**config.mk**
```make
export PLATFORM = asap7
export DESIGN_NAME = wb_lsu_ctrl
export DESIGN_NICKNAME = d
export VERILOG_FILES = /design/src/rtl/lsu_pkg.sv /design/src/rtl/wb_lane_align.sv /design/src/rtl/wb_lsu_ctrl.sv
export SDC_FILE = /design/constraint.sdc
export NUM_CORES = 1
export LEC_CHECK = 0
export BUFFER_PORTS_ARGS = -buffer_cell BUFx2_ASAP7_75t_R
export CAP_MARGIN = 20
export CORE_UTILIZATION = 42
export CORNER = BC
export CTS_BUF_LIST = BUFx8_ASAP7_75t_R
export CTS_CLUSTER_DIAMETER = 8
export DETAILED_ROUTE_END_ITERATION = 8
export HOLD_SLACK_MARGIN = 3.0
export MAX_ROUTING_LAYER = M5
export PLACE_DENSITY = 0.79
export SLEW_MARGIN = 25
export SYNTH_ARGS = -nofsm -noshare
export SYNTH_HDL_FRONTEND = slang
export SYNTH_SLANG_ARGS = --single-unit
```
**constraint.sdc**
```tcl
# times in ps, capacitances in fF
create_clock -name clk_i -period 640 [get_ports clk_i]
set_input_delay 64 -clock clk_i [delete_from_list [all_inputs] [get_ports clk_i]]
set_output_delay 64 -clock clk_i [all_outputs]
set_load 3 [all_outputs]
```
**src/rtl/lsu_pkg.sv**
```systemverilog
// Shared encodings for the Wishbone load/store unit: access sizes, response
// error codes, controller states and the request legality check.
package lsu_pkg;

    typedef enum logic [1:0] {
        SizeByte    = 2'b00,
        SizeHalf    = 2'b01,
        SizeWord    = 2'b10,
        SizeIllegal = 2'b11
    } lsu_size_e;

    typedef enum logic [1:0] {
        ErrNone    = 2'b00,
        ErrAlign   = 2'b01,
        ErrBus     = 2'b10,
        ErrTimeout = 2'b11
    } lsu_err_e;

    typedef enum logic [1:0] {
        StIdle = 2'b00,
        StBus  = 2'b01,
        StResp = 2'b10
    } lsu_state_e;

    // True when the request must be rejected without touching the bus.
    function automatic logic req_illegal(lsu_size_e size, logic [1:0] addr_lo);
        logic bad;
        unique case (size)
            SizeByte: bad = 1'b0;
            SizeHalf: bad = addr_lo[0];
            SizeWord: bad = (addr_lo != 2'b00);
            default:  bad = 1'b1;
        endcase
        return bad;
    endfunction

endpackage

```
**src/rtl/wb_lane_align.sv**
```systemverilog
// Combinational byte-lane steering: store lane enables and replicated write
// data, plus extraction and extension of load data from the bus word.
module wb_lane_align
    import lsu_pkg::*;
#(
    parameter int unsigned XLEN = 32
) (
    input  lsu_size_e         size_i,
    input  logic [1:0]        addr_lo_i,
    input  logic              unsigned_i,
    input  logic [XLEN-1:0]   wdata_i,
    input  logic [XLEN-1:0]   bus_rdata_i,
    output logic [3:0]        sel_o,
    output logic [XLEN-1:0]   bus_wdata_o,
    output logic [XLEN-1:0]   load_data_o
);

    logic [7:0]  byte_lane;
    logic [15:0] half_lane;

    assign byte_lane = bus_rdata_i[{addr_lo_i, 3'b000} +: 8];
    assign half_lane = bus_rdata_i[{addr_lo_i[1], 4'b0000} +: 16];

    // Lane enables, replicated store data and extended load data per access size
    always_comb begin
        sel_o       = 4'b0000;
        bus_wdata_o = '0;
        load_data_o = '0;
        unique case (size_i)
            SizeByte: begin
                sel_o       = 4'b0001 << addr_lo_i;
                bus_wdata_o = {4{wdata_i[7:0]}};
                load_data_o = {{24{~unsigned_i & byte_lane[7]}}, byte_lane};
            end
            SizeHalf: begin
                sel_o       = addr_lo_i[1] ? 4'b1100 : 4'b0011;
                bus_wdata_o = {2{wdata_i[15:0]}};
                load_data_o = {{16{~unsigned_i & half_lane[15]}}, half_lane};
            end
            SizeWord: begin
                sel_o       = 4'b1111;
                bus_wdata_o = wdata_i;
                load_data_o = bus_rdata_i;
            end
            default: begin
                sel_o       = 4'b0000;
                bus_wdata_o = '0;
                load_data_o = '0;
            end
        endcase
    end

endmodule

```
**src/rtl/wb_lsu_ctrl.sv**
```systemverilog
// Load/store controller: accepts one CPU request at a time, runs a single
// Wishbone classic cycle with a timeout, and returns a one-cycle response.
module wb_lsu_ctrl
    import lsu_pkg::*;
#(
    parameter int unsigned XLEN           = 32,
    parameter int unsigned TIMEOUT_CYCLES = 255
) (
    input  logic              clk_i,
    input  logic              rst_n_i,
    input  logic              req_valid_i,
    output logic              req_ready_o,
    input  logic              req_we_i,
    input  logic [1:0]        req_size_i,
    input  logic              req_unsigned_i,
    input  logic [XLEN-1:0]   req_addr_i,
    input  logic [XLEN-1:0]   req_wdata_i,
    output logic              rsp_valid_o,
    output logic [XLEN-1:0]   rsp_rdata_o,
    output logic [1:0]        rsp_err_o,
    output logic              wb_cyc_o,
    output logic              wb_stb_o,
    output logic              wb_we_o,
    output logic [XLEN-3:0]   wb_adr_o,
    output logic [3:0]        wb_sel_o,
    output logic [XLEN-1:0]   wb_dat_o,
    input  logic [XLEN-1:0]   wb_dat_i,
    input  logic              wb_ack_i,
    input  logic              wb_err_i
);

    localparam logic [15:0] CntLast = 16'(TIMEOUT_CYCLES - 1);

    lsu_state_e      state_q, state_d;
    logic            we_q, uns_q;
    lsu_size_e       size_q;
    logic [XLEN-1:0] addr_q, wdata_q;
    logic [15:0]     cnt_q, cnt_d;
    lsu_err_e        rsp_err_q, rsp_err_d;
    logic [XLEN-1:0] rsp_rdata_q, rsp_rdata_d;

    logic            accept, illegal, in_bus, timeout;
    logic [3:0]      sel;
    logic [XLEN-1:0] bus_wdata, load_data;

    assign accept  = req_valid_i & (state_q == StIdle);
    assign illegal = req_illegal(lsu_size_e'(req_size_i), req_addr_i[1:0]);
    assign in_bus  = (state_q == StBus);
    assign timeout = (cnt_q == CntLast);

    wb_lane_align #(
        .XLEN (XLEN)
    ) u_lane_align (
        .size_i      (size_q),
        .addr_lo_i   (addr_q[1:0]),
        .unsigned_i  (uns_q),
        .wdata_i     (wdata_q),
        .bus_rdata_i (wb_dat_i),
        .sel_o       (sel),
        .bus_wdata_o (bus_wdata),
        .load_data_o (load_data)
    );

    // State register
    always_ff @(posedge clk_i or negedge rst_n_i) begin
        if (!rst_n_i) begin
            state_q <= StIdle;
        end else begin
            state_q <= state_d;
        end
    end

    // Next-state logic; bus err and ack take priority over timeout
    always_comb begin
        state_d = state_q;
        unique case (state_q)
            StIdle: begin
                if (req_valid_i) begin
                    state_d = illegal ? StResp : StBus;
                end
            end
            StBus: begin
                if (wb_err_i || wb_ack_i || timeout) begin
                    state_d = StResp;
                end
            end
            StResp:  state_d = StIdle;
            default: state_d = StIdle;
        endcase
    end

    // Bus and handshake outputs, all forced low outside the bus phase
    always_comb begin
        req_ready_o = (state_q == StIdle);
        rsp_valid_o = (state_q == StResp);
        wb_cyc_o    = in_bus;
        wb_stb_o    = in_bus;
        wb_we_o     = in_bus & we_q;
        wb_adr_o    = in_bus ? addr_q[XLEN-1:2] : '0;
        wb_sel_o    = in_bus ? sel : 4'b0000;
        wb_dat_o    = in_bus ? bus_wdata : '0;
    end

    assign rsp_rdata_o = rsp_rdata_q;
    assign rsp_err_o   = rsp_err_q;

    // Timeout counter and response next-state values
    always_comb begin
        cnt_d       = cnt_q;
        rsp_err_d   = rsp_err_q;
        rsp_rdata_d = rsp_rdata_q;
        if (accept) begin
            cnt_d = '0;
            if (illegal) begin
                rsp_err_d   = ErrAlign;
                rsp_rdata_d = '0;
            end
        end else if (in_bus) begin
            if (wb_err_i) begin
                rsp_err_d   = ErrBus;
                rsp_rdata_d = '0;
            end else if (wb_ack_i) begin
                rsp_err_d   = ErrNone;
                rsp_rdata_d = we_q ? '0 : load_data;
            end else if (timeout) begin
                rsp_err_d   = ErrTimeout;
                rsp_rdata_d = '0;
            end else begin
                cnt_d = cnt_q + 16'd1;
            end
        end
    end

    // Request capture, counter and response registers
    always_ff @(posedge clk_i or negedge rst_n_i) begin
        if (!rst_n_i) begin
            we_q        <= 1'b0;
            uns_q       <= 1'b0;
            size_q      <= SizeByte;
            addr_q      <= '0;
            wdata_q     <= '0;
            cnt_q       <= '0;
            rsp_err_q   <= ErrNone;
            rsp_rdata_q <= '0;
        end else begin
            if (accept) begin
                we_q    <= req_we_i;
                uns_q   <= req_unsigned_i;
                size_q  <= lsu_size_e'(req_size_i);
                addr_q  <= req_addr_i;
                wdata_q <= req_wdata_i;
            end
            cnt_q       <= cnt_d;
            rsp_err_q   <= rsp_err_d;
            rsp_rdata_q <= rsp_rdata_d;
        end
    end

endmodule

```
Word-level counts from Yosys, hierarchy flattened
Index checks and enable logic that the tools add are counted.
- register bits: 120
- input bits: 105
- output and inout port bits: 105
- logic and storage cells: 72
- add/sub/neg operators: 1
- equal/unequal tests: 13
- shift-type cells: 3
- multiplexer cells: 30
- bitwise operators: 5
- reductions and logical operators: 11
- operator list (kind ; number):
    two-way mux 32 bit ; 8
    case mux 32 bit (3 select lines) ; 2
    two-way mux 16 bit ; 5
    variable part select 32 x 6 -> 16 bit ; 1
    variable part select 32 x 6 -> 8 bit ; 1
    two-way mux 30 bit ; 1
    two-way mux 2 bit ; 9
    adder 16 x 1 -> 16 bit (second input constant) ; 1
    == test 16 x 8 -> 1 bit (second input constant) ; 1
    case mux 4 bit (3 select lines) ; 1
    two-way mux 4 bit ; 2
    inequality test 2 x 1 -> 1 bit (second input constant) ; 4
    == test 2 x 1 -> 1 bit (second input constant) ; 3
    == test 2 bit (second input constant) ; 3
    logical NOT 2 bit ; 3
    AND 1 bit ; 4
    inequality test 2 bit (second input constant) ; 2
    case mux 2 bit (2 select lines) ; 1
    AND reduction 4 bit ; 1
    nonzero test 2 bit ; 2
    nonzero test 4 bit ; 1
    << shifter 1 x 2 -> 4 bit (first input constant) ; 1
    case mux 1 bit (3 select lines) ; 1
    AND reduction 3 bit ; 1
    3 further kinds ; 4

Logic depth before layout (Yosys ltp)
Gate-level depths: netlist of the first run.
- depth after elaboration: 8
- depth in mapped cells: 8
- depth with buffers taken out: 6

By module
From an unflattened synthesis of the first run, not the netlist that was laid out.
- cell total of the unflattened synthesis: 758
- area total of the unflattened synthesis: 101.798 sq um
- modules (own cells, without submodules) (module ; times used ; cells an instance ; area each (sq um) ; sequential area each (sq um)):
    wb_lsu_ctrl ; 1 ; 592 ; 85.118 ; 45.490
    wb_lane_align ; 1 ; 166 ; 16.680 ; 0.000

Worst setup path after synthesis of the first run
OpenSTA, ideal clock, no wires.
- path kind: flip-flop to output port
- start point: register size_q[0]
- end point: output port wb_dat_o[10]
- arrival time: 176.9 ps
- data required time: 576.0 ps
- slack: 399.1 ps
- cell stages (with the launch flop): 7
- buffers on the path: 1
- path through: DFFASRHQNx1 INVx1 BUFx2 NAND2x1 NOR2x1 AO21x1 AND2x2
- longest elaborated chain between the ends: 3
- elaborated cells on any way between the ends: 5
- classes of those cells: 2 x eq/ne; 2 x mux; 1 x reduce/logical
- ends and longest elaborated chain (item ; RTL line ; source):
    start, declared ; wb_lsu_ctrl.sv:36 ; lsu_size_e size_q;
    start signal, assigned ; wb_lsu_ctrl.sv:139 ; size_q <= SizeByte;
    start signal, assigned ; wb_lsu_ctrl.sv:149 ; size_q <= lsu_size_e'(req_size_i);
    == test 2 bit, or another cell as far along ; wb_lane_align.sv:29 ; unique case (size_i)
    case mux 32 bit (3 select lines) * ; wb_lane_align.sv:29 ;
    two-way mux 32 bit * ; wb_lsu_ctrl.sv:101 ; wb_dat_o = in_bus ? bus_wdata : '0;
    end, declared ; wb_lsu_ctrl.sv:26 ; output logic [XLEN-1:0] wb_dat_o,
Every way passes the cells marked *; elsewhere a longest branch is shown, timed or not.

Worst setup path in the final report of the first run
- start point: register state_q[0]
- end point: output port wb_sel_o[2]
- longest elaborated chain between the ends: 2
- ends and longest elaborated chain (item ; RTL line ; source):
    start, declared ; wb_lsu_ctrl.sv:34 ; lsu_state_e state_q, state_d;
    start signal, assigned ; wb_lsu_ctrl.sv:67 ; state_q <= StIdle;
    start signal, assigned ; wb_lsu_ctrl.sv:69 ; state_q <= state_d;
    == test 2 x 1 -> 1 bit ; wb_lsu_ctrl.sv:48 ; assign in_bus = (state_q == StBus);
    two-way mux 4 bit ; wb_lsu_ctrl.sv:100 ; wb_sel_o = in_bus ? sel : 4'b0000;
    end, declared ; wb_lsu_ctrl.sv:25 ; output logic [3:0] wb_sel_o,
No other way between the ends.

==> impl_metrics.csv, run 1 <==
group,metric,value,unit
timing,rsz0062_at_grt,"no",
drt,viasPerCell,6.78,
setup_path,cp-end-kind,"primary output",
floorplanning,die_x,17.4,µm
floorplanning,fp.dieH,17.4,µm
floorplanning,initial_core_util,43.0,%
clock_network,cts_tree,"built",
clock_network,cts_repair_resize_count,0,
clock_network,cts_hold_buf,0,
drt,drc,0,
power,design_power_total,1020,µW
setup_path,worst-path-buf-inv,4,
floorplanning,die_area,304,µm²
timing,tightest_slew,191,ps
cells_and_area,ff_latch_area,45.5,µm²
logic_synthesis,synth-seq-cells,120,
clock_network,post-cts-setup-buffers,0,
drt,drt_iter0_markers,188,
global_route,grt_pass1_wl,3780,µm
drt,first_pass_iters,3,
clock_network,clk_pin_slew,15,ps
setup_path,cp.required,576,ps
hold_path,hold_path.class,"in -> reg",
place,dp_cells,1130,
cells_and_area,finalCoreUtilization,53.8,%
timing,fin_tns_setup,0,ps
setup_path,worstSetupStartpointType,"flop",
floorplanning,pin_count,210,
floorplanning,fp.coreArea,233,µm²
place,globalplace.congestion,0.640,
setup_path,criticalPathCategory,"reg -> out",
power,intPower,618,µW
logic_synthesis,syn_area_per_cell,0.136,µm²
timing,skew,2.94,ps
timing,period_needed,449,ps
timing,finalSetupViolations,0,
timing,fin_crit_sh,70.1,%
power,sw_frac_of_total,39.2,%
power,p_comb_share,39.2,%
setup_path,critical_path.max_stage_delay,98,ps
clock_network,numCtsBuffers,17,
logic_synthesis,yosysSeqAreaShare,45.5,%
cells_and_area,drive_gt1_share,36.1,%
power,switchingPower,399,µW
logic_synthesis,yosys_warnings,1,
power,vdd_ir_drop_max,2550,µV
place,port-buffer-count,209,
drt,route.vias.total,7878,
setup_path,critPathMaxFanout,41,
logic_synthesis,synthFlopType,"DFFASRHQNx1",
drt,wire_per_inst,2.12,µm
floorplanning,rows,56,
drt,drt-total-wl,2460,µm
clock_network,root_buffer,"BUFx8",
global_route,track_usage,12.7,%
global_route,grt_max_degree,67,
logic_synthesis,postSynthCellCount,738,
setup_path,crit_family,"buffers and inverters",
timing,slew_headroom,40.4,%
power,power.leakage,0.0621,µW
cells_and_area,layout.cells.non_filler,1162,
place,hpwlAfterDp,1830,µm
setup_path,cp.arrival,385,ps
timing,fin_hold_ws,27.1,ps
job,max_cap_viol_count,0,
clock_network,cts_buffer_depth,2,
timing,fmax,2230,MHz
timing,drv_slew,0,
cells_and_area,multi_input_area,48.3,µm²
global_route,gr-total-overflow,0,
logic_synthesis,netlist_area,100,µm²
cells_and_area,final_cell_mix,"BUFx2 (208), AO21x1 (149), DFFASRHQNx1 (120), TIEHIx1 (120), NOR2x1 (110)",
cells_and_area,antennaDiodeCount,0,
logic_synthesis,yosysUniqueCellTypes,32,
setup_path,cp_cell_sequence,"INVx1 -> NAND2x1 -> BUFx3 -> INVx1 -> NAND2x1 -> NOR2x1 -> BUFx2",
clock_network,cts_sinks,120,
power,clkPwrFrac,26.9,%
timing,hold_viol,0,
power,p_per_area,8130,nW/µm²
setup_path,crit_slowest_cell,"INVx1",
drt,ant_nets,0,
cells_and_area,final_common_cell,"BUFx2",
logic_synthesis,async_reset_ff_share,100,%
status,status,"finished clean",
global_route,grt_pass1_vias,7454,
cells_and_area,area_growth,25.1,%
clock_network,insertion_delay,47,ps
cells_and_area,nNetsFinal,1142,
power,pwr-share-seq,33.9,%
clock_network,htreeDepth,4,
cells_and_area,nFillCells,1236,
==> final timing paths <==
kind / startpoint / end / slack [ps] / cells past startpoint
setup / recovery: state_q[0]$_DFFE_PN0P_ / wb_sel_o[2] / 191 / 7
hold / removal: req_addr_i[7] / addr_q[7]$_DFFE_PN0P_ / 27 / 2
setup reg to reg: state_q[1]$_DFFE_PN0P_ / rsp_rdata_o[7]$_DFFE_PN0P_ / 283 / 6
hold reg to reg: rsp_err_o[0]$_DFFE_PN0P_ / rsp_err_o[0]$_DFFE_PN0P_ / 42 / 1
max in group asynchronous: rst_n_i / wdata_q[23]$_DFFE_PN0P_ / 476 / 2
min in group asynchronous: rst_n_i / rsp_rdata_o[18]$_DFFE_PN0P_ / 34 / 1
==> metrics by stage <==
step / setup slack (ps) / cell area [µm²]
6_report: 191 / 125
3_3_place_gp: 243 / 120
3_5_place_dp: 247 / 120
2_1_floorplan: 399 / 105
5_1_grt: 177 / 125
4_1_cts: 195 / 125
==> logic make-up (layout without fill, tap and decap cells) <==
| kind of cell | after synthesis | count (layout) | synth area share [%] |
|---|---|---|---|
| compound gates | 228 | 228 | 22.5 |
| xor+xnor | 8 | 8 | 1.28 |
| simple gates | 273 | 273 | 24.4 |
| other cells | 1 | 120 | 0.0437 |
| buf+inv | 108 | 301 | 6.38 |
| flops | 120 | 120 | 45.5 |
==> flip-flops by register name, indices dropped and copies added, names as in the netlist <==
signal,cells
addr_q,32
rsp_rdata_o,32
wdata_q,32
rsp_err_o,2
state_q,2
cnt_q,16
size_q,2
uns_q,1
we_q,1
==> metal layers <==
layer	global-route usage, %	up-vias	wire, µm
M1	-	2976	-
M2	22.3	4206	896
M3	18.4	587	1110
M4	4.67	109	359
M5	2.82	0	97
M6	-	0	0
M7	-	-	0
==> power groups by stage <==
stage | clock network (µW) | registers [µW] | logic (µW)
2_1_floorplan | 0 | 337 | 334
3_3_place_gp | 0 | 348 | 392
3_5_place_dp | 0 | 349 | 397
4_1_cts | 276 | 345 | 398
5_1_grt | 285 | 348 | 418
6_report | 273 | 345 | 399
==> synth_stat cells, types with 2 or more instances <==
cell type    count  area (µm²)
AO32x1           8       0.933
AND2x2          78        6.82
NOR2x1         110        9.62
AND5x1           3       0.350
BUFx3            2       0.175
AOI21x1          3       0.350
OA211x2         28        3.27
NAND2x1         18        1.57
DFFASRHQNx1    120        45.5
OR4x1            6       0.612
OR2x2            4       0.350
AND4x1          11        1.12
XOR2x2           6       0.962
AO221x1          8        1.17
OR3x1           10       0.875
AO21x1         149        13.0
OA21x2          10        1.02
AND3x1          29        2.54
OAI21x1         18        2.10
OR5x1            2       0.233
XNOR2x2          2       0.321
BUFx2           50        3.65
INVx1           54        2.36
==> layout make-up <==
| class | count | area share [%] |
|---|---|---|
| flip-flops and latches | 120 | 36.3 |
| clock buffers | 19 | 2.66 |
| repair buffers | 214 | 12.6 |
| clock inverters | 13 | 1.07 |
| multi-input cells | 509 | 38.6 |
| inverters | 55 | 1.93 |
| tie cells | 120 | 4.19 |
| well taps | 112 | 2.61 |
Power figures use the tool's default switching activity.
==> run 2: changes to the inputs <==
clock period = 420 ps   (was 640 ps; I/O delays follow)
==> run 2 against run 1 <==
Net effect:
- design area increased by 1.2%
- worst hold slack got worse by 22 ps
- utilization increased by 0.64 points
- register-to-register slack got worse by 150 ps
- final cell count increased by 0.95%
- critical path depth unchanged
- total power increased by 53%
- clock power increased by 52%
- routed wire length increased by 1.7%
- sequential power increased by 50%
- sequential share of layout area decreased by 0.43 points
- via count increased by 1.1%
==> impl_metrics.csv, run 2 (same netlist as run 1, synthesis figures left out) <==
group,metric,value,unit
timing,fin_tns_setup,0,ps
floorplanning,rows,56,
place,globalplace.congestion,0.654,
hold_path,hold_path.class,"in -> reg",
place,dp_cells,1132,
power,power.leakage,0.0628,µW
clock_network,cts_tree,"built",
place,hpwlAfterDp,1840,µm
timing,hold_viol,0,
floorplanning,die_area,304,µm²
setup_path,critPathMaxFanout,32,
drt,drt-total-wl,2500,µm
cells_and_area,antennaDiodeCount,0,
setup_path,worst-path-buf-inv,3,
clock_network,numCtsBuffers,17,
timing,fin_crit_sh,82.2,%
drt,drc,0,
clock_network,post-cts-setup-buffers,0,
floorplanning,pin_count,210,
timing,fmax,2900,MHz
timing,rsz0062_at_grt,"no",
power,p_per_area,12300,nW/µm²
setup_path,cp.required,378,ps
setup_path,worstSetupStartpointType,"flop",
clock_network,cts_buffer_depth,2,
setup_path,cp_cell_sequence,"BUFx3 -> INVx1 -> NAND2x1 -> NOR2x1 -> AO21x1 -> AND2x2 -> BUFx2",
cells_and_area,nNetsFinal,1153,
power,switchingPower,625,µW
status,status,"finished clean",
cells_and_area,drive_gt1_share,36.7,%
global_route,track_usage,13.0,%
cells_and_area,final_cell_mix,"BUFx2 (216), AO21x1 (149), DFFASRHQNx1 (120), TIEHIx1 (120), NOR2x1 (110)",
global_route,top_usage_layer,"M2",
cells_and_area,final_common_cell,"BUFx2",
timing,period_needed,345,ps
drt,route.vias.total,7964,
global_route,grt_max_degree,128,
clock_network,root_buffer,"BUFx8",
place,port-buffer-count,209,
timing,finalSetupViolations,0,
timing,skew,3.63,ps
global_route,grt_pass1_vias,7341,
clock_network,insertion_delay,48,ps
power,vdd_ir_drop_max,3630,µV
setup_path,critical_path.max_stage_delay,58,ps
global_route,gr-total-overflow,0,
drt,first_pass_iters,4,
power,p_comb_share,40.1,%
power,sw_frac_of_total,40.2,%
cells_and_area,layout.cells.non_filler,1173,
clock_network,cts_sinks,120,
setup_path,cp-end-kind,"primary output",
drt,routed-wl-m3,1120,µm
global_route,use_m2,23.1,%
timing,slew_headroom,22.7,%
global_route,grtUsagem4,4.72,%
drt,wire_per_inst,2.13,µm
timing,tightest_slew,247,ps
setup_path,crit_family,"buffers and inverters",
floorplanning,die_x,17.4,µm
power,intPower,929,µW
drt,ant_nets,0,
drt,routed-wl-m4,348,µm
cells_and_area,ff_latch_area,45.5,µm²
power,pwr-share-seq,33.2,%
floorplanning,initial_core_util,43.0,%
clock_network,htreeDepth,4,
cells_and_area,multi_input_area,48.3,µm²
floorplanning,fp.coreArea,233,µm²
drt,viasPerCell,6.79,
place,pre_cts_ws,127,ps
power,clkPwrFrac,26.7,%
global_route,grtUsagem3,18.2,%
global_route,grt_pass1_wl,3830,µm
drt,routedLengthm2,920,µm
setup_path,criticalPathCategory,"reg -> out",
floorplanning,fp.dieH,17.4,µm
setup_path,cp.arrival,303,ps
cells_and_area,area_growth,26.6,%
timing,drv_slew,0,
clock_network,clk_pin_slew,14,ps
setup_path,crit_slowest_cell,"NAND2x1",
timing,fin_ws,74.9,ps
drt,drt_iter0_markers,311,
cells_and_area,nFillCells,1293,
job,max_cap_viol_count,0,
==> run 2: path summary, 6_finish.rpt <==
kind / start / slack, ps / cells past startpoint / endpoint
worst min-delay path: req_addr_i[23] / 6 / 2 / addr_q[23]$_DFFE_PN0P_
worst min register to register: rsp_err_o[0]$_DFFE_PN0P_ / 42 / 1 / rsp_err_o[0]$_DFFE_PN0P_
min in group asynchronous: rst_n_i / 12 / 2 / rsp_rdata_o[18]$_DFFE_PN0P_
max in group asynchronous: rst_n_i / 293 / 4 / wdata_q[30]$_DFFE_PN0P_
worst max-delay path: size_q[0]$_DFFE_PN0P_ / 75 / 7 / wb_dat_o[9]
worst max register to register: state_q[1]$_DFFE_PN0P_ / 136 / 5 / rsp_rdata_o[10]$_DFFE_PN0P_
==> run 2: area by class of cell <==
cell class | instances | share of cell area, %
clock buffers | 17 | 2.35
clock inverters | 15 | 1.61
inverters | 55 | 1.91
multi-input cells | 509 | 38.1
flip-flops and latches | 120 | 35.9
well taps | 112 | 2.58
tie cells | 120 | 4.14
repair buffers | 225 | 13.4
==> run 2: layer usage <==
metal / share of wire, % / vias to the layer above
M7: 0 / -
M3: 45 / 564
M1: - / 2998
M5: 4.6 / 0
M4: 14 / 111
M6: 0 / 0
M2: 37 / 4291
==> run 2: power groups by stage <==
stage	logic (µW)	clock network [µW]	registers [µW]
global route	652	433	520
global placement	609	0	522
detailed placement	616	0	521
finish	623	415	516
CTS	617	418	516
floorplan	509	0	513
==> run 2: through the flow <==
step	power [µW]	instance area (µm²)	hold WS [ps]	util (%)
6_report	1550	127	5.52	54.4
5_1_grt	1610	127	3.20	54.4
4_1_cts	1550	126	3.60	54.0
3_5_place_dp	1140	121	40.7	51.9
3_3_place_gp	1130	121	40.8	51.9
2_1_floorplan	1020	105	25.1	-
==> run 2: repair_timing <==
action	4_1_cts	5_1_grt
gates resized for setup	0	0
hold buffers	0	8
endpoints found under the hold margin	0	14
